Note: the PDK is modified. The flow below ran on IHP SG13G2 with a modified .lib file, in which the cells' delays, pin capacitances and power were randomly rescaled. The results are therefore not those of the original IHP SG13G2. The other PDK files (.lef, .gds, wire RC) are unchanged.

**src/rtl/alu_arbiter.sv**
```systemverilog
// Shares one combinational ALU among NREQ requesters, each with a one-deep result slot.
// Define ALU_ARB_FIXED_PRIO_EN for lowest-index fixed priority; default build is round-robin.
package rv32i_types;
  typedef enum logic [2:0] {
    alu_add = 3'b000,
    alu_sll = 3'b001,
    alu_sra = 3'b010,
    alu_sub = 3'b011,
    alu_xor = 3'b100,
    alu_srl = 3'b101,
    alu_or  = 3'b110,
    alu_and = 3'b111
  } alu_ops;
endpackage

module alu_arbiter
  import rv32i_types::*;
#(
  parameter int unsigned NREQ = 2
) (
  input  logic             clk_i,
  input  logic             rst_ni,
  input  logic [NREQ-1:0]  req_valid_i,
  output logic [NREQ-1:0]  req_ready_o,
  input  alu_ops           req_aluop_i [NREQ],
  input  logic [31:0]      req_a_i [NREQ],
  input  logic [31:0]      req_b_i [NREQ],
  output logic [NREQ-1:0]  resp_valid_o,
  input  logic [NREQ-1:0]  resp_ready_i,
  output logic [31:0]      resp_f_o [NREQ],
  output alu_ops           alu_op_o,
  output logic [31:0]      alu_a_o,
  output logic [31:0]      alu_b_o,
  input  logic [31:0]      alu_f_i,
  output logic [15:0]      conflict_cnt_o
);
  localparam int unsigned IW = $clog2(NREQ);

  logic [NREQ-1:0] elig_s;
  logic [NREQ-1:0] gnt_s;
  logic [NREQ-1:0] accept_s;
  logic [IW-1:0]   gnt_idx_s;
  logic            gnt_found_s;

  logic [NREQ-1:0] resp_valid_q, resp_valid_d;
  logic [31:0]     resp_f_q [NREQ];
  logic [31:0]     resp_f_d [NREQ];
  logic [15:0]     conflict_cnt_q, conflict_cnt_d;
`ifndef ALU_ARB_FIXED_PRIO_EN
  logic [IW-1:0]   last_grant_q, last_grant_d;
`endif

  // A slot that is full and not draining this cycle cannot take a new result.
  assign elig_s = req_valid_i & (~resp_valid_q | resp_ready_i);

  // Priority search; later iterations override earlier ones, so the last candidate checked wins.
  always_comb begin
    gnt_idx_s   = '0;
    gnt_found_s = 1'b0;
`ifdef ALU_ARB_FIXED_PRIO_EN
    for (int k = NREQ - 1; k >= 0; k--) begin
      if (elig_s[k]) begin
        gnt_idx_s   = IW'(k);
        gnt_found_s = 1'b1;
      end else begin
        gnt_found_s = gnt_found_s;
      end
    end
`else
    for (int k = NREQ; k >= 1; k--) begin
      logic [31:0] cand;
      cand = (32'(last_grant_q) + 32'(k)) % NREQ;
      if (elig_s[cand]) begin
        gnt_idx_s   = IW'(cand);
        gnt_found_s = 1'b1;
      end else begin
        gnt_found_s = gnt_found_s;
      end
    end
`endif
  end

  // Grant and shared-ALU operand mux; idle or in-reset cycles present add 0+0.
  always_comb begin
    gnt_s    = '0;
    alu_op_o = alu_add;
    alu_a_o  = 32'h0000_0000;
    alu_b_o  = 32'h0000_0000;
    if (rst_ni && gnt_found_s) begin
      gnt_s[gnt_idx_s] = 1'b1;
      alu_op_o         = req_aluop_i[gnt_idx_s];
      alu_a_o          = req_a_i[gnt_idx_s];
      alu_b_o          = req_b_i[gnt_idx_s];
    end else begin
      gnt_s = '0;
    end
  end

  assign req_ready_o = gnt_s;
  assign accept_s    = gnt_s & req_valid_i;

  // Next state: per-slot capture/drain/hold, saturating contention counter, rotation pointer.
  always_comb begin
    for (int i = 0; i < NREQ; i++) begin
      resp_valid_d[i] = resp_valid_q[i];
      resp_f_d[i]     = resp_f_q[i];
      if (accept_s[i]) begin
        resp_valid_d[i] = 1'b1;
        resp_f_d[i]     = alu_f_i;
      end else if (resp_ready_i[i]) begin
        resp_valid_d[i] = 1'b0;
      end else begin
        resp_valid_d[i] = resp_valid_q[i];
      end
    end
    if (($countones(elig_s) > 32'sd1) && (conflict_cnt_q != 16'hFFFF)) begin
      conflict_cnt_d = conflict_cnt_q + 16'd1;
    end else begin
      conflict_cnt_d = conflict_cnt_q;
    end
`ifndef ALU_ARB_FIXED_PRIO_EN
    if (|accept_s) begin
      last_grant_d = gnt_idx_s;
    end else begin
      last_grant_d = last_grant_q;
    end
`endif
  end

  // State registers with synchronous active-low reset; reset drops undelivered results.
  always_ff @(posedge clk_i) begin
    if (!rst_ni) begin
      resp_valid_q   <= '0;
      conflict_cnt_q <= 16'h0000;
      for (int i = 0; i < NREQ; i++) begin
        resp_f_q[i] <= 32'h0000_0000;
      end
`ifndef ALU_ARB_FIXED_PRIO_EN
      last_grant_q   <= IW'(NREQ - 1);
`endif
    end else begin
      resp_valid_q   <= resp_valid_d;
      conflict_cnt_q <= conflict_cnt_d;
      for (int i = 0; i < NREQ; i++) begin
        resp_f_q[i] <= resp_f_d[i];
      end
`ifndef ALU_ARB_FIXED_PRIO_EN
      last_grant_q   <= last_grant_d;
`endif
    end
  end

  assign resp_valid_o   = resp_valid_q;
  assign resp_f_o       = resp_f_q;
  assign conflict_cnt_o = conflict_cnt_q;

endmodule

```
**config.mk**
```make
export PLATFORM = ihp-sg13g2
export DESIGN_NAME = alu_arbiter
export DESIGN_NICKNAME = d
export VERILOG_FILES = /design/src/rtl/alu_arbiter.sv
export SDC_FILE = /design/constraint.sdc
export NUM_CORES = 1
export LEC_CHECK = 0
export BUFFER_PORTS_ARGS = -buffer_cell sg13g2_buf_2
export CORE_MARGIN = 25
export CORE_UTILIZATION = 38
export CTS_BUF_LIST = sg13g2_buf_8
export DETAILED_ROUTE_END_ITERATION = 10
export LIB_FILES = /design/modified/sg13g2_stdcell_typ_1p20V_25C.lib
export PLACE_DENSITY = 0.71
export RECOVER_POWER = 50
export SYNTH_ARGS = -nofsm -noshare
export SYNTH_HDL_FRONTEND = slang
export SYNTH_SLANG_ARGS = --single-unit
```
**constraint.sdc**
```tcl
create_clock -name clk_i -period 2.7 [get_ports clk_i]
set_input_delay 0.27 -clock clk_i [delete_from_list [all_inputs] [get_ports clk_i]]
set_output_delay 0.27 -clock clk_i [all_outputs]
set_load 0.02 [all_outputs]
```
**ihp-sg13g2_excerpts/config.mk**
```make
# Some lines of ihp-sg13g2/config.mk
# A value set with ?= is a default, which the design's own settings replace.
export DONT_USE_CELLS += \
sg13g2_lgcp_1 \
sg13g2_sighold \
sg13g2_slgcp_1 \
sg13g2_dfrbp_2
export IO_PLACER_V ?= Metal2
export IO_PLACER_H ?= Metal3
export CORE_MARGIN ?= 17.5
export PLACE_DENSITY ?= 0.65
export MIN_ROUTING_LAYER    ?= Metal2
export MAX_ROUTING_LAYER    ?= Metal5
```
**ihp-sg13g2_excerpts/tech.lef**
```lef
# Some lines of ihp-sg13g2/lef/sg13g2_tech.lef
LAYER Metal1
  TYPE ROUTING ;
  DIRECTION HORIZONTAL ;
  PITCH 0.42 ;
  WIDTH 0.16 ;
END Metal1
LAYER Metal2
  TYPE ROUTING ;
  DIRECTION VERTICAL ;
  PITCH 0.48 ;
  WIDTH 0.20 ;
END Metal2
LAYER Metal3
  TYPE ROUTING ;
  DIRECTION HORIZONTAL ;
  PITCH 0.42 ;
  WIDTH 0.20 ;
END Metal3
LAYER Metal4
  TYPE ROUTING ;
  DIRECTION VERTICAL ;
  PITCH 0.48 ;
  WIDTH 0.20 ;
END Metal4
LAYER Metal5
  TYPE ROUTING ;
  DIRECTION HORIZONTAL ;
  PITCH 0.42 ;
  WIDTH 0.20 ;
END Metal5
# Some lines of ihp-sg13g2/lef/sg13g2_stdcell.lef
SITE CoreSite
  CLASS CORE ;
  SIZE 0.48 BY 3.78 ;
END CoreSite
```
**ihp-sg13g2_excerpts/setRC.tcl**
```tcl
# Some lines of ihp-sg13g2/setRC.tcl
# kohm/um and pF/um, for estimates until the routed wires are extracted.
set_layer_rc -layer Metal2 -resistance 2.53519E-03 -capacitance 1.69121E-04
set_layer_rc -layer Metal3 -resistance 1.54329E-03 -capacitance 1.82832E-04
set_layer_rc -layer Metal4 -resistance 6.31424E-04 -capacitance 1.66454E-04
set_layer_rc -layer Metal5 -resistance 6.84051E-04 -capacitance 8.57431E-05
set_wire_rc -signal -resistance 2.07259E-03 -capacitance 1.73072E-04
set_wire_rc -clock -resistance 2.48603E-03 -capacitance 1.44812E-04
```
**ihp-sg13g2_excerpts/modified/cells.lib**
```liberty
/* modified .lib (not the original values) */
/* Excerpt of the modified library that the flow read. Cells: for some kinds of gate, the type with
   the most instances after synthesis (run 1). It also covers part of the worst setup path after
   synthesis (run 1). Delay tables are given for some arcs of that path, cut to the rows and columns
   near its slews and loads. Of an arc's conditions, only those that set its delay on the path are
   kept. The other tables are samples, cut to their first index points. Everything else is left out.
   */
/* /design/modified/sg13g2_stdcell_typ_1p20V_25C.lib (modified) */
library (sg13g2_stdcell_typ_1p20V_25C) {
  delay_model : table_lookup;
  capacitive_load_unit (1,pf);
  leakage_power_unit : "1pW";
  time_unit : "1ns";
  voltage_unit : "1V";
  nom_voltage : 1.2;
  power_lut_template (POWER_7x7ds1) {
    variable_1 : input_transition_time;
    variable_2 : total_output_net_capacitance;
  }
  lu_table_template (TIMING_DELAY_7x7ds1) {
    variable_1 : input_net_transition;
    variable_2 : total_output_net_capacitance;
  }
  power_lut_template (passive_POWER_7x1ds1) {
    variable_1 : input_transition_time;
  }
  cell (sg13g2_a21oi_1) {
    area : 9.072;
    cell_leakage_power : 169.426;
    pin (Y) {
      direction : "output";
      function : "!((A1*A2)+B1)";
      max_capacitance : 0.3;
      timing () {
        related_pin : "A1";
        timing_sense : negative_unate;
        timing_type : combinational;
        cell_rise (TIMING_DELAY_7x7ds1) {
          index_1 ("0.0186, 0.0966");
          index_2 ("0.001, 0.0234, 0.039");
          values ( \
            "0.0426883, 0.16262, 0.24455", \
            "0.0661095, 0.192157, 0.274473" \
          );
        }
      }
    }
    pin (A1) {
      direction : "input";
      capacitance : 0.00373726;
      rise_capacitance : 0.00370254;
      fall_capacitance : 0.00377198;
    }
    pin (A2) {
      direction : "input";
      capacitance : 0.00378137;
      rise_capacitance : 0.00383882;
      fall_capacitance : 0.00372392;
    }
    pin (B1) {
      direction : "input";
      capacitance : 0.00356908;
      rise_capacitance : 0.00365651;
      fall_capacitance : 0.00348166;
    }
  }
  cell (sg13g2_and2_1) {
    area : 9.072;
    cell_leakage_power : 207.791;
    pin (X) {
      direction : "output";
      function : "(A*B)";
      max_capacitance : 0.3;
    }
    pin (A) {
      direction : "input";
      capacitance : 0.00277139;
      rise_capacitance : 0.00277336;
      fall_capacitance : 0.00276941;
    }
    pin (B) {
      direction : "input";
      capacitance : 0.00276437;
      rise_capacitance : 0.00282256;
      fall_capacitance : 0.00270619;
    }
  }
  cell (sg13g2_and4_2) {
    area : 16.3296;
    pin (X) {
      direction : "output";
      function : "(A*B*C*D)";
      max_capacitance : 0.6;
      timing () {
        related_pin : "B";
        timing_sense : positive_unate;
        timing_type : combinational;
        cell_rise (TIMING_DELAY_7x7ds1) {
          index_1 ("0.0186, 0.0966");
          index_2 ("0.001, 0.0468, 0.078");
          values ( \
            "0.219746, 0.360058, 0.426751", \
            "0.263353, 0.403573, 0.470892" \
          );
        }
      }
    }
    pin (A) {
      direction : "input";
      capacitance : 0.0025873;
      rise_capacitance : 0.0025778;
      fall_capacitance : 0.00259682;
    }
    pin (B) {
      direction : "input";
      capacitance : 0.00271691;
      rise_capacitance : 0.00275957;
      fall_capacitance : 0.00267426;
    }
    pin (C) {
      direction : "input";
      capacitance : 0.00271453;
      rise_capacitance : 0.00276728;
      fall_capacitance : 0.00266177;
    }
    pin (D) {
      direction : "input";
      capacitance : 0.00272184;
      rise_capacitance : 0.00278485;
      fall_capacitance : 0.00265883;
    }
  }
  cell (sg13g2_buf_1) {
    area : 7.2576;
    cell_leakage_power : 223.944;
    pin (X) {
      direction : "output";
      function : "A";
      max_capacitance : 0.3;
    }
    pin (A) {
      direction : "input";
      capacitance : 0.00192388;
      rise_capacitance : 0.00194882;
      fall_capacitance : 0.00189894;
    }
  }
  cell (sg13g2_buf_8) {
    area : 23.5872;
    pin (X) {
      direction : "output";
      function : "A";
      max_capacitance : 2.4;
      timing () {
        related_pin : "A";
        timing_sense : positive_unate;
        timing_type : combinational;
        cell_rise (TIMING_DELAY_7x7ds1) {
          index_1 ("0.0966, 0.174");
          index_2 ("0.001, 0.1872");
          values ( \
            "0.0880578, 0.157633", \
            "0.111179, 0.182601" \
          );
        }
      }
    }
    pin (A) {
      direction : "input";
      capacitance : 0.00728091;
      rise_capacitance : 0.00740252;
      fall_capacitance : 0.00715931;
    }
  }
  cell (sg13g2_dfrbpq_1) {
    area : 48.9888;
    cell_leakage_power : 954.665;
    pin (Q) {
      direction : "output";
      function : "IQ";
      max_capacitance : 0.3;
      timing () {
        related_pin : "CLK";
        timing_sense : non_unate;
        timing_type : rising_edge;
        cell_rise (TIMING_DELAY_7x7ds1) {
          index_1 ("0.0186, 0.0966");
          index_2 ("0.0234, 0.039, 0.0648");
          values ( \
            "0.188323, 0.225141, 0.286231", \
            "0.220747, 0.257664, 0.318449" \
          );
        }
      }
    }
    pin (CLK) {
      direction : "input";
      capacitance : 0.00296356;
      rise_capacitance : 0.0031772;
      fall_capacitance : 0.0027143;
      internal_power () {
        rise_power (passive_POWER_7x1ds1) {
          index_1 ("0.0186, 0.0966, 0.174");
          values ( \
            "0.00961072, 0.00927463, 0.0092976" \
          );
        }
      }
    }
    pin (D) {
      direction : "input";
      capacitance : 0.00151899;
      rise_capacitance : 0.0015082;
      fall_capacitance : 0.0015298;
    }
    pin (RESET_B) {
      direction : "input";
      capacitance : 0.00544273;
      rise_capacitance : 0.00545335;
      fall_capacitance : 0.00543387;
    }
    ff (IQ,IQN) {
      clear : "RESET_B'";
      clocked_on : "CLK";
      next_state : "D";
    }
  }
  cell (sg13g2_inv_1) {
    area : 5.4432;
    cell_leakage_power : 134.827;
    pin (Y) {
      direction : "output";
      function : "!(A)";
      max_capacitance : 0.3;
      timing () {
        related_pin : "A";
        timing_sense : negative_unate;
        timing_type : combinational;
        cell_rise (TIMING_DELAY_7x7ds1) {
          index_1 ("0.0186, 0.0966, 0.174");
          index_2 ("0.001, 0.0234");
          values ( \
            "0.0226212, 0.0933866", \
            "0.0438167, 0.140117", \
            "0.0544052, 0.177133" \
          );
        }
      }
    }
    pin (A) {
      direction : "input";
      capacitance : 0.00286745;
      rise_capacitance : 0.0029192;
      fall_capacitance : 0.00281571;
    }
  }
  cell (sg13g2_mux2_1) {
    area : 18.144;
    cell_leakage_power : 266.046;
    pin (X) {
      direction : "output";
      function : "(!S*A0)+(S*A1)";
      max_capacitance : 0.3;
    }
    pin (A0) {
      direction : "input";
      capacitance : 0.00280836;
      rise_capacitance : 0.00285124;
      fall_capacitance : 0.00276546;
    }
    pin (A1) {
      direction : "input";
      capacitance : 0.00291346;
      rise_capacitance : 0.00295617;
      fall_capacitance : 0.00287074;
    }
    pin (S) {
      direction : "input";
      capacitance : 0.00510081;
      rise_capacitance : 0.00514756;
      fall_capacitance : 0.00505407;
    }
  }
  cell (sg13g2_mux2_2) {
    area : 19.9584;
    pin (X) {
      direction : "output";
      function : "(!S*A0)+(S*A1)";
      max_capacitance : 0.6;
      timing () {
        related_pin : "S";
        timing_sense : negative_unate;
        timing_type : combinational;
        when : "(A0 * !A1)";
        cell_fall (TIMING_DELAY_7x7ds1) {
          index_1 ("0.0966, 0.174, 0.3294");
          index_2 ("0.001, 0.0468");
          values ( \
            "0.199117, 0.280328", \
            "0.221063, 0.302074", \
            "0.252624, 0.33359" \
          );
        }
      }
    }
    pin (A0) {
      direction : "input";
      capacitance : 0.0027998;
      rise_capacitance : 0.00283967;
      fall_capacitance : 0.00275993;
    }
    pin (A1) {
      direction : "input";
      capacitance : 0.00290402;
      rise_capacitance : 0.00294403;
      fall_capacitance : 0.00286402;
    }
    pin (S) {
      direction : "input";
      capacitance : 0.0050926;
      rise_capacitance : 0.00513949;
      fall_capacitance : 0.00504571;
    }
  }
  cell (sg13g2_nand4_1) {
    area : 10.8864;
    cell_leakage_power : 195.048;
    pin (Y) {
      direction : "output";
      function : "!(A*B*C*D)";
      max_capacitance : 0.3;
      timing () {
        related_pin : "D";
        timing_sense : negative_unate;
        timing_type : combinational;
        cell_fall (TIMING_DELAY_7x7ds1) {
          index_1 ("0.0186, 0.0966, 0.174");
          index_2 ("0.001, 0.0234");
          values ( \
            "0.0887632, 0.279152", \
            "0.11641, 0.310284", \
            "0.135355, 0.335377" \
          );
        }
      }
      internal_power () {
        related_pin : "D";
        rise_power (POWER_7x7ds1) {
          index_1 ("0.0186, 0.0966, 0.174");
          index_2 ("0.001, 0.0234, 0.039");
          values ( \
            "0.00290084, 0.00285425, 0.00285093", \
            "0.00264954, 0.00275085, 0.00268746", \
            "0.00267766, 0.00268167, 0.00271313" \
          );
        }
      }
    }
    pin (A) {
      direction : "input";
      capacitance : 0.00275619;
      rise_capacitance : 0.00278637;
      fall_capacitance : 0.002726;
    }
    pin (B) {
      direction : "input";
      capacitance : 0.00288993;
      rise_capacitance : 0.0029827;
      fall_capacitance : 0.00279714;
    }
    pin (C) {
      direction : "input";
      capacitance : 0.00290791;
      rise_capacitance : 0.00301288;
      fall_capacitance : 0.00280293;
    }
    pin (D) {
      direction : "input";
      capacitance : 0.00287937;
      rise_capacitance : 0.00299642;
      fall_capacitance : 0.00276232;
    }
  }
  cell (sg13g2_nor2_1) {
    area : 7.2576;
    cell_leakage_power : 174.969;
    pin (Y) {
      direction : "output";
      function : "!(A+B)";
      max_capacitance : 0.3;
    }
    pin (A) {
      direction : "input";
      capacitance : 0.00392248;
      rise_capacitance : 0.00388571;
      fall_capacitance : 0.00395924;
    }
    pin (B) {
      direction : "input";
      capacitance : 0.00376559;
      rise_capacitance : 0.00386067;
      fall_capacitance : 0.00367049;
    }
  }
  cell (sg13g2_nor3_1) {
    area : 9.072;
    pin (Y) {
      direction : "output";
      function : "!(A+B+C)";
      max_capacitance : 0.3;
      timing () {
        related_pin : "B";
        timing_sense : negative_unate;
        timing_type : combinational;
        cell_rise (TIMING_DELAY_7x7ds1) {
          index_1 ("0.174, 0.3294");
          index_2 ("0.001, 0.0234, 0.039");
          values ( \
            "0.147274, 0.425924, 0.605673", \
            "0.174808, 0.491546, 0.675711" \
          );
        }
      }
    }
    pin (A) {
      direction : "input";
      capacitance : 0.00388416;
      rise_capacitance : 0.00383147;
      fall_capacitance : 0.00393685;
    }
    pin (B) {
      direction : "input";
      capacitance : 0.00389872;
      rise_capacitance : 0.00388632;
      fall_capacitance : 0.00391113;
    }
    pin (C) {
      direction : "input";
      capacitance : 0.0037394;
      rise_capacitance : 0.00383927;
      fall_capacitance : 0.00363953;
    }
  }
  cell (sg13g2_o21ai_1) {
    area : 9.072;
    cell_leakage_power : 210.222;
    pin (Y) {
      direction : "output";
      function : "!((A1+A2)*B1)";
      max_capacitance : 0.3;
      timing () {
        related_pin : "A1";
        timing_sense : negative_unate;
        timing_type : combinational;
        cell_rise (TIMING_DELAY_7x7ds1) {
          index_1 ("0.0186, 0.0966");
          index_2 ("0.001, 0.0234");
          values ( \
            "0.0534732, 0.178902", \
            "0.0762786, 0.204826" \
          );
        }
      }
      internal_power () {
        related_pin : "B1";
        rise_power (POWER_7x7ds1) {
          index_1 ("0.0186, 0.0966");
          index_2 ("0.001, 0.0234");
          values ( \
            "0.00132913, 0.00173218", \
            "0.00120876, 0.00154695" \
          );
        }
      }
    }
    pin (A1) {
      direction : "input";
      capacitance : 0.00360756;
      rise_capacitance : 0.00370667;
      fall_capacitance : 0.00350844;
    }
    pin (A2) {
      direction : "input";
      capacitance : 0.00357444;
      rise_capacitance : 0.00377447;
      fall_capacitance : 0.00337442;
    }
    pin (B1) {
      direction : "input";
      capacitance : 0.0034343;
      rise_capacitance : 0.00353059;
      fall_capacitance : 0.00333801;
    }
  }
  cell (sg13g2_or4_1) {
    area : 14.5152;
    cell_leakage_power : 213.467;
    pin (X) {
      direction : "output";
      function : "(A+B+C+D)";
      max_capacitance : 0.3;
      timing () {
        related_pin : "A";
        timing_sense : positive_unate;
        timing_type : combinational;
        cell_rise (TIMING_DELAY_7x7ds1) {
          index_1 ("0.0186, 0.0966");
          index_2 ("0.001, 0.0234, 0.039");
          values ( \
            "0.095921, 0.194811, 0.257554", \
            "0.157095, 0.255768, 0.318532" \
          );
        }
      }
    }
    pin (A) {
      direction : "input";
      capacitance : 0.00305366;
      rise_capacitance : 0.0030692;
      fall_capacitance : 0.00303812;
    }
    pin (B) {
      direction : "input";
      capacitance : 0.00294664;
      rise_capacitance : 0.00298805;
      fall_capacitance : 0.00290523;
    }
    pin (C) {
      direction : "input";
      capacitance : 0.00290798;
      rise_capacitance : 0.00296814;
      fall_capacitance : 0.00284784;
    }
    pin (D) {
      direction : "input";
      capacitance : 0.0028111;
      rise_capacitance : 0.00293415;
      fall_capacitance : 0.00268805;
    }
  }
  cell (sg13g2_tiehi) {
    area : 7.2576;
    cell_leakage_power : 58.6468;
    pin (L_HI) {
      direction : "output";
      function : "1";
    }
  }
}
```
(results with the modified .lib)
# == The excerpt's cells in the synthesized netlist (run 1) ==
# synth_cell_usage
cell_type,count,area_um2
o21ai_1,108,979.8
dfrbpq_1,83,4066.1
inv_1,79,430.0
nand4_1,76,827.4
buf_1,60,435.5
and2_1,41,372.0
mux2_1,35,635.0
a21oi_1,34,308.4
nor2_1,10,72.6
nor3_1,5,45.4
buf_8,2,47.2
or4_1,2,29.0
mux2_2,1,20.0
and4_2,1,16.3
tiehi,1,7.3
other types (11),79,785.6
all cells,617,9077.4

# == Cell delays on the worst setup path before layout (run 1) ==
# No wires, ideal clock.
# synth_launch
path_type,register to register
launch_clock_arrival_ns,0.0000
# synth_arcs
cell_type,pins,edges,input_slew_ns,load_cap_pF,cell_delay_ns,out_arrival_ns
dfrbpq_1,CLK->Q,rise->rise,0.0000,0.0274,0.1900,0.1900
buf_8,A->X,rise->rise,0.1013,0.0202,0.0966,0.2867
and4_2,B->X,rise->rise,0.0258,0.0127,0.2597,0.5463
nand4_1,D->Y,rise->fall,0.0866,0.0141,0.2256,0.7719
nor3_1,B->Y,fall->rise,0.2098,0.0090,0.2566,1.0285
mux2_2,S->X,rise->fall,0.2200,0.0015,0.2314,1.2599
# synth_path_end
arrival_ns,1.2599
required_ns,2.5950
setup_slack_ns,1.3352

(results with the modified .lib)
==> results of run 1 <==
[layout by cell type, fill, tap and decap left out, drive strengths merged, types with 3 or more instances in the layout]
| cell type | n |
|---|---|
| nand2 | 9 |
| nor3 | 6 |
| nand4 | 76 |
| and2 | 41 |
| a221oi | 6 |
| and4 | 3 |
| tiehi | 83 |
| and3 | 6 |
| inv | 92 |
| nand3 | 43 |
| o21ai | 108 |
| nor2 | 10 |
| buf | 432 |
| nor4 | 3 |
| a21oi | 34 |
| mux2 | 36 |
| dfrbpq | 83 |
[logic make-up (layout without fill, tap and decap cells)]
| kind of cell | after synthesis | after routing | synth area share |
|---|---|---|---|
| AO/OA/AOI/OAI | 148 | 148 | 0.152 |
| buffers and inverters | 145 | 524 | 0.105 |
| flip-flops | 83 | 83 | 0.448 |
| multiplexers | 36 | 36 | 0.0722 |
| other | 1 | 83 | 0.000800 |
| AND/OR/NAND/NOR | 204 | 204 | 0.223 |
[state kept, by name, summed over array words and instances (netlist names)]
name	count
conflict_cnt_o	16
last_grant_q	1
resp_f_o	64
resp_valid_o	2
[report_power, final]
part / switching [mW] / total, mW / internal, mW
Clock: 0.322 / 0.691 / 0.368
Sequential: 0.0236 / 1.55 / 1.53
Combinational: 0.335 / 0.523 / 0.187
Total: 0.681 / 2.76 / 2.08
[worst reg2reg max path: stages (launching register included)]
cell and delay, ps:
dfrbpq_1 150, nand2b_1 90, nand2_1 70, buf_1 160
o21ai_1 250, buf_1 210, buf_1 190, buf_1 240
mux2_1 220
[final timing paths]
kind                                     start                         to  slack (ps)  cells after the start
setup / recovery  resp_valid_o[1]$_SDFFE_PN0P_                alu_a_o[15]         770                      9
hold / removal                     alu_f_i[31]  resp_f_o[31]$_SDFFE_PN0P_         250                      3
setup reg to reg  resp_valid_o[1]$_SDFFE_PN0P_  resp_f_o[61]$_SDFFE_PN0P_        1030                      8
hold reg to reg      resp_f_o[31]$_SDFFE_PN0P_  resp_f_o[31]$_SDFFE_PN0P_         260                      2
[area by class of cell]
type                            count  area (um2)  share of cell area
Clock inverter                     13        70.8             0.00542
Clock buffer                       17         401              0.0307
Inverter                           79         430              0.0329
Sequential cell                    83        4070               0.311
Timing Repair Buffer              415        3450               0.264
Multi-Input combinational cell    388        4050               0.310
Tie cell                           83         602              0.0461
[metrics by stage]
stage                util  hold WS [ps]
floorplan               -           293
global placement    0.547           251
detailed placement  0.547           256
CTS                 0.568           230
global route        0.561           229
finish              0.561           246
[cells in the mapped netlist, drive strengths merged, types with 9 or more instances]
cell type and n:
nor2 10, o21ai 108, mux2 36, nand4 76, and2 41, a21oi 34, buf 66, dfrbpq 83
nand3 43, inv 79, nand2 9
[metal layers]
metal / global-route usage / wire [um] / vias up
Metal5: 0 / 0 / -
Metal4: 0.00116 / 826 / 0
Metal3: 0.181 / 16500 / 111
Metal2: 0.205 / 13500 / 2650
Metal1: - / - / 3058
==> impl_results.md, run 1 <==
* Status: finished with violations
* Violated checks: max-fanout violations
* CTS resizes at 0
* Post-CTS setup buffers at 0
* Buffers and inverters on the worst path at 5
* Crit-path slowest cell: o21ai_1
* GRT Total Usage at 0.0963
* Synth unique cells at 26
* DIE HEIGHT at a little over 200 um
* CTS tree: done
* Post-route DRC at 0
* Final worst slack at ~770 ps
* WL final at around 31000 um
* Number of synthesized register bits at 83
* Clock-pin slew on the worst setup and hold paths at roughly 30 ps
* Number of max-cap violations at 0
* Clk sink count at 83
* Static leakage at around 850 nW
* Skew final at approximately 4.2 ps
* Critical path class: register to output pin
* Worst setup SP type: register
* HPWL Detailed at 26900 um
* Antenna diodes at 0
* Total Power at 2.76 mW
* Core Rows at 40
* RSZ-0062 raised after global routing: false
* CTS Hold Buffers Added at 0
* Maximum clock rate at just over 0.5 GHz
* Full die area at about 42000 um2
* Slew @ Worst Pin at between 500 and 600 ps
* Critical Path End Type: output pin
* Warnings from Yosys at 1
* Top cell type's share of synthesized area at 0.448
* Gpl congestion at ~0.66
* Cell Pwr Density at 211 nW/um2
* H-tree lvl count at 4
* Final Cycle Share at 0.713
* Slew headroom at 0.798
* Mapped Area at 9080 um2
* Num CTS Buffers at 17
* Worst EP required at between 2000 and 2500 ps
* Syn Inst Count at 617
* Top Family by Delay on Critical Path: buffers and inverters
* Fraction of layout cells with a size suffix above 1 at 0.240
* Max rail drop VDD at ~2.1 mV
* Wire length per cell at roughly 29 um
* Post-Place Cells at roughly 1000
* Vias in the first global route at 6016
* Final Cell Area at 13100 um2
* Initial DRC Count at ~360
* CP dominant cell by count: buf_1
* Tap Cells at 0
* Initial antenna violation count at 0
* Synth area leaders: dfrbpq_1, o21ai_1, nand4_1
* Synth area leader: dfrbpq_1
* CP Data Arrival Time at ~1700 ps
* Synth Area per Inst at approximately 15 um2
* Seq/Total Area, Yosys at 0.448
* Crit-path max cell delay at ~250 ps
* Non-filler cells, final at approximately 1100
* Grt ovf at 0
* Final setup viols at 0
* Clock Latency Late Sink at 200 ps
* Critical-path cell list: nand2b_1, nand2_1, buf_1, o21ai_1, buf_1, buf_1, buf_1, o21ai_1, buf_2
* Initial Util at 0.390
* Crit path max fanout at 8
* Top FF cell, synth: dfrbpq_1
* Avg Vias per Cell at ~5.4
* Place WS at 776 ps
* First-pass GRT wire length at approximately 44000 um
* Port bufs at 322
* CTS root buf: buf_8
* Max-fanout violation count at 1
* # nets final at 1239
* I/O pin count at 323
* Max Root-Sink Buffers at 2
* Core area at 23300 um2
* Die width at 205 um
* DR vias at 5819
* Pre-Repair DR Iteration Count at 4
* Setup TNS Final at 0 ps
* Max Slew Vio Count at 0
* Number of antenna-violating nets in the routed design at 0
* Filler Cell Count at about 1400
* Final Hold Violating Endpoints at 0
* DP Area at approximately 13000 um2
* Final min period at 1930 ps
* Largest net degree at the start of global routing at 17
* Area Overhead vs Synth at 43.9%
* HP Class: primary input to register
Note: power is estimated with default switching activity, not from simulation.
==> run 2: changes to the inputs <==
Settings changed: PLACE_DENSITY 0.71 to 0.74.
Clock period 2.7 ns to 1.7 ns, I/O delays scaled along.
(results with the modified .lib)
==> impl_results.md, run 2 (synthesis results as in run 1) <==
* Post-route DRC at 0
* Initial DRC Count at between 300 and 400
* Wire length per cell at between 20 and 30 um
* Clock-pin slew on the worst setup and hold paths at around 30 ps
* Core area at 23300 um2
* Grt ovf at 0
* GRT Total Usage at 0.0963
* Slew @ Worst Pin at a little under 300 ps
* Port bufs at about 320
* R2R Path Start: conflict_cnt_o[2]$_SDFFE_PN0P_
* Place WS at ~180 ps
* Full die area at roughly 42000 um2
* Worst setup SP type: register
* DR vias at between 5000 and 6000
* HPWL Detailed at ~27000 um
* Max-fanout violation count at 1
* RSZ-0062 raised after global routing: false
* Slew headroom at 0.881
* Worst Setup SP: resp_valid_o[1]$_SDFFE_PN0P_
* Final setup viols at 0
* Final Cycle Share at 0.919
* Uppermost layer routed: Metal5
* Critical Path End Type: output pin
* Metal3 WL post-DR at approximately 16000 um
* Critical path class: register to output pin
* First-pass GRT wire length at 44500 um
* I/O pin count at between 300 and 400
* Post-CTS setup buffers at 0
* Clk sink count at a little over 80
* Maximum clock rate at between 0.6 and 0.7 GHz
* WL final at between 30000 and 40000 um
* # nets final at around 1300
* Avg Vias per Cell at ~5.4
* Number of flip-flops in the largest register at between 60 and 70
* Max rail drop VDD at roughly 5.5 mV
* Pre-Repair DR Iteration Count at 5
* Most frequent cells in the layout: buf_2, buf_1, o21ai_1
* Worst hold start: alu_f_i[11]
* Number of antenna-violating nets in the routed design at 0
* HP Class: primary input to register
* Static leakage at between 800 and 900 nW
* Max Root-Sink Buffers at 2
* Antenna diodes at 0
* Cell Pwr Density at 334 nW/um2
* DIE HEIGHT at a little over 200 um
* Area Overhead vs Synth at 45.4%
* Gpl congestion at approximately 0.63
* WL Metal4 at ~660 um
* CP Data Arrival Time at 1390 ps
* Tap Cells at 0
* Largest net degree at the start of global routing at 17
* Fraction of layout cells with a size suffix above 1 at 0.241
* Num CTS Buffers at 17
* Final Hold Violating Endpoints at 0
* CTS root buf: buf_8
* Number of max-cap violations at 0
* Status: finished with violations
* Commonest non-fill, non-tap cell in the layout: buf_2
* Max Slew Vio Count at 0
* Critical-path cell list: nand2b_1, nand2_1, o21ai_1, buf_1, buf_1, o21ai_1, buf_2
* Crit path max fanout at 8
* Worst EP required at around 1500 ps
* Crit-path slowest cell: buf_1
* CTS Hold Buffers Added at 0
* Setup TNS Final at 0 ps
* Metal2 WL at about 14000 um
* Final min period at between 1500 and 2000 ps
* Initial antenna violation count at 0
* Die width at ~200 um
* Crit-path max cell delay at about 200 ps
* Filler Cell Count at about 1400
* CTS tree: done
* Final worst slack at 138 ps
* H-tree lvl count at 4
* Violated checks: max-fanout violations
* Clock Latency Late Sink at ~200 ps
* Initial Util at 0.390
* Skew final at ~5.0 ps
* Vias in the first global route at approximately 6100
* Core Rows at 40
[run 2: cell count changes in the layout (fill, tap and decap cells not counted), sizes merged]
| cell | delta |
|---|---|
| buf | +16 |
[run 2: report_power, final]
part	switching [mW]	internal, mW
combinational	0.532	0.305
sequential	0.0380	2.42
clock	0.529	0.585
[run 2: repair_timing]
| action | 4_1_cts | 5_1_grt |
|---|---|---|
| setup endpoints to repair | 0 | 14 |
| hold endpoints to repair | 0 | 0 |
| gates resized for setup | 0 | 2 |
[run 2: layout make-up]
cell class	count	area (um2)	share of cell area
Timing Repair Buffer	431	3570	0.270
Inverter	79	430	0.0326
Clock inverter	13	70.8	0.00536
Clock buffer	17	401	0.0304
Multi-Input combinational cell	388	4060	0.308
Sequential cell	83	4070	0.308
Tie cell	83	602	0.0456
[run 2: final timing paths]
check	slack, ps	depth (start not counted)	endpoint
worst max register to register	280	5	conflict_cnt_o[7]$_SDFFE_PN0P_
worst min register to register	260	2	resp_f_o[22]$_SDFFE_PN0P_
worst max-delay path	140	7	alu_a_o[9]
worst min-delay path	140	3	resp_f_o[11]$_SDFFE_PN0P_
[run 2: through the flow]
step	power, mW	instances	hold slack [ps]	instance area (um2)	util
final	4.41	1094	143	13200	0.567
after global routing	4.60	1094	127	13200	0.567
after detailed placement	3.33	1064	254	12900	0.553
after CTS	4.45	1094	130	13300	0.573
after global placement	3.32	1064	250	12900	0.553
after floorplan	2.95	699	275	9670	-
[run 2: worst max-delay path, delay by kind of cell, from the launching register on]
kind / cells / cell delay [ps]
compound gates: 2 / 260
simple gates: 2 / 260
buf+inv: 3 / 520
flops: 1 / 160
[run 2: layer usage]
metal | track usage | vias up
Metal5 | 0 | -
Metal4 | 0 | 2
Metal2 | 0.206 | 2624
Metal1 | - | 3093
Metal3 | 0.181 | 141
==> run 3: changes to the inputs <==
Settings changed: BUFFER_PORTS_ARGS -buffer_cell sg13g2_buf_2 to -buffer_cell sg13g2_buf_1.
(results with the modified .lib)
==> impl_results.md, run 3 (synthesis results as in run 1) <==
* Commonest non-fill, non-tap cell in the layout: buf_1
* Avg Vias per Cell at 5.32
* Max-fanout violation count at 1
* Initial Util at 0.390
* Die width at roughly 200 um
* Largest net degree at the start of global routing at 17
* Crit-path slowest cell: and2_2
* Filler Cell Count at between 1000 and 1500
* Crit path max fanout at 8
* Final min period at 1510 ps
* Antenna diodes at 0
* Sw Pwr at 1.08 mW
* Status: finished with violations
* Critical-path cell list: nand2b_1, and2_2, buf_2, buf_1, nand4_1, o21ai_1, buf_1
* Metal2 WL at roughly 14000 um
* HP Class: primary input to register
* Core Rows at 40
* Final Cycle Share at 0.889
* Clock-pin slew on the worst setup and hold paths at around 30 ps
* Combinational power share at 0.181
* RSZ-0062 raised after global routing: false
* Max Root-Sink Buffers at 2
* Sw Share at 0.249
* CP Data Arrival Time at 1340 ps
* Fin util at 0.546
* GRT Total Usage at 0.0943
* DIE HEIGHT at a little over 200 um
* Worst EP required at around 1500 ps
* Register share of total power at 0.566
* Initial DRC Count at 324
* Port bufs at about 320
* CTS Hold Buffers Added at 0
* DR vias at around 5800
* Gpl congestion at 0.633
* Initial antenna violation count at 0
* Wire length per cell at roughly 28 um
* Slew @ Worst Pin at roughly 310 ps
* Num CTS Buffers at 17
* Static leakage at roughly 840 nW
* Cell Pwr Density at about 340 nW/um2
* Final Hold Violating Endpoints at 0
* HPWL Detailed at around 26000 um
* Clock share of power at 0.254
* Number of flip-flops in the largest register at between 60 and 70
* Post-route DRC at 0
* Total Power at ~4.3 mW
* Metal3 WL post-DR at 15800 um
* Skew final at 3.80 ps
* Int Power at ~3.3 mW
* Fraction of layout cells with a size suffix above 1 at 0.0258
* I/O pin count at between 300 and 400
* Number of max-cap violations at 0
* H-tree lvl count at 4
* Slew headroom at 0.876
* # nets final at ~1200
* Vias in the first global route at roughly 6000
* Multi-input logic area at 4060 um2
* Core area at 23300 um2
* Setup TNS Final at 0 ps
* Tap Cells at 0
* WL final at 30300 um
* First-pass GRT wire length at roughly 44000 um
* Maximum clock rate at 0.662 GHz
* Area Overhead vs Synth at 40.1%
* Number of antenna-violating nets in the routed design at 0
* Full die area at 41800 um2
* CP dominant cell by count: buf_1
* Max Slew Vio Count at 0
* Final setup viols at 0
* WL Metal4 at approximately 560 um
* Clk sink count at 83
* Worst setup SP type: register
* Violated checks: max-fanout violations
* Grt ovf at 0
* CTS tree: done
* FF+latch area at 4070 um2
* Critical path class: register to output pin
* Clock Latency Late Sink at 200 ps
* CTS root buf: buf_8
* Crit-path max cell delay at roughly 250 ps
* Max rail drop VDD at roughly 6.3 mV
* Pre-Repair DR Iteration Count at 4
* Most frequent cells in the layout: buf_1, o21ai_1, inv_1
* Critical Path End Type: output pin
## run 3: final cells by class
cell class	instances	area share
sequential	83	0.320
multi-input combinational	388	0.319
timing repair buffer	424	0.243
tie	83	0.0474
inverter	79	0.0338
clock buffer	17	0.0315
clock inverter	13	0.00556
## run 3: layer usage
layer   track usage  share of wire  up-vias
Metal5            0        0.00036        -
Metal4     0.000842          0.019        2
Metal1            -              -     3074
Metal2        0.206           0.46     2599
Metal3        0.173           0.52      107
## run 3: repair_timing
item | CTS | global route
endpoints found under the setup margin | 0 | 43
setup buffers | 0 | 3
resized for setup | 0 | 3
## run 3: path summary, 6_finish.rpt
check / depth (start not counted) / end / start / slack (ps)
setup / recovery: 7 / alu_b_o[31] / resp_valid_o[1]$_SDFFE_PN0P_ / 190
hold / removal: 3 / resp_f_o[7]$_SDFFE_PN0P_ / alu_f_i[7] / 150
setup reg to reg: 4 / conflict_cnt_o[7]$_SDFFE_PN0P_ / conflict_cnt_o[1]$_SDFFE_PN0P_ / 260
hold reg to reg: 2 / resp_f_o[7]$_SDFFE_PN0P_ / resp_f_o[7]$_SDFFE_PN0P_ / 260
## run 3: power groups by stage
stage | clock network, mW | registers (mW) | logic (mW)
2_1_floorplan | 0 | 2.54 | 0.409
5_1_grt | 1.21 | 2.47 | 0.867
4_1_cts | 1.13 | 2.46 | 0.788
6_report | 1.10 | 2.46 | 0.785
3_3_place_gp | 0 | 2.48 | 0.775
3_5_place_dp | 0 | 2.48 | 0.783
## run 3: stage by stage
step | hold slack, ps | cells | setup WS [ps] | area (um2)
final | 153 | 1087 | 189 | 12700
after global routing | 132 | 1087 | 1.89 | 12700
after CTS | 143 | 1084 | 83.5 | 12700
after detailed placement | 252 | 1054 | 181 | 12200
after global placement | 249 | 1054 | 191 | 12200
after floorplan | 275 | 699 | 335 | 9670
## run 3: worst max-delay path: cells and delay by family (launching register included)
family          cells  cell delay [ps]
flops               1              150
compound gates      1               50
simple gates        3              530
buf+inv             3              420
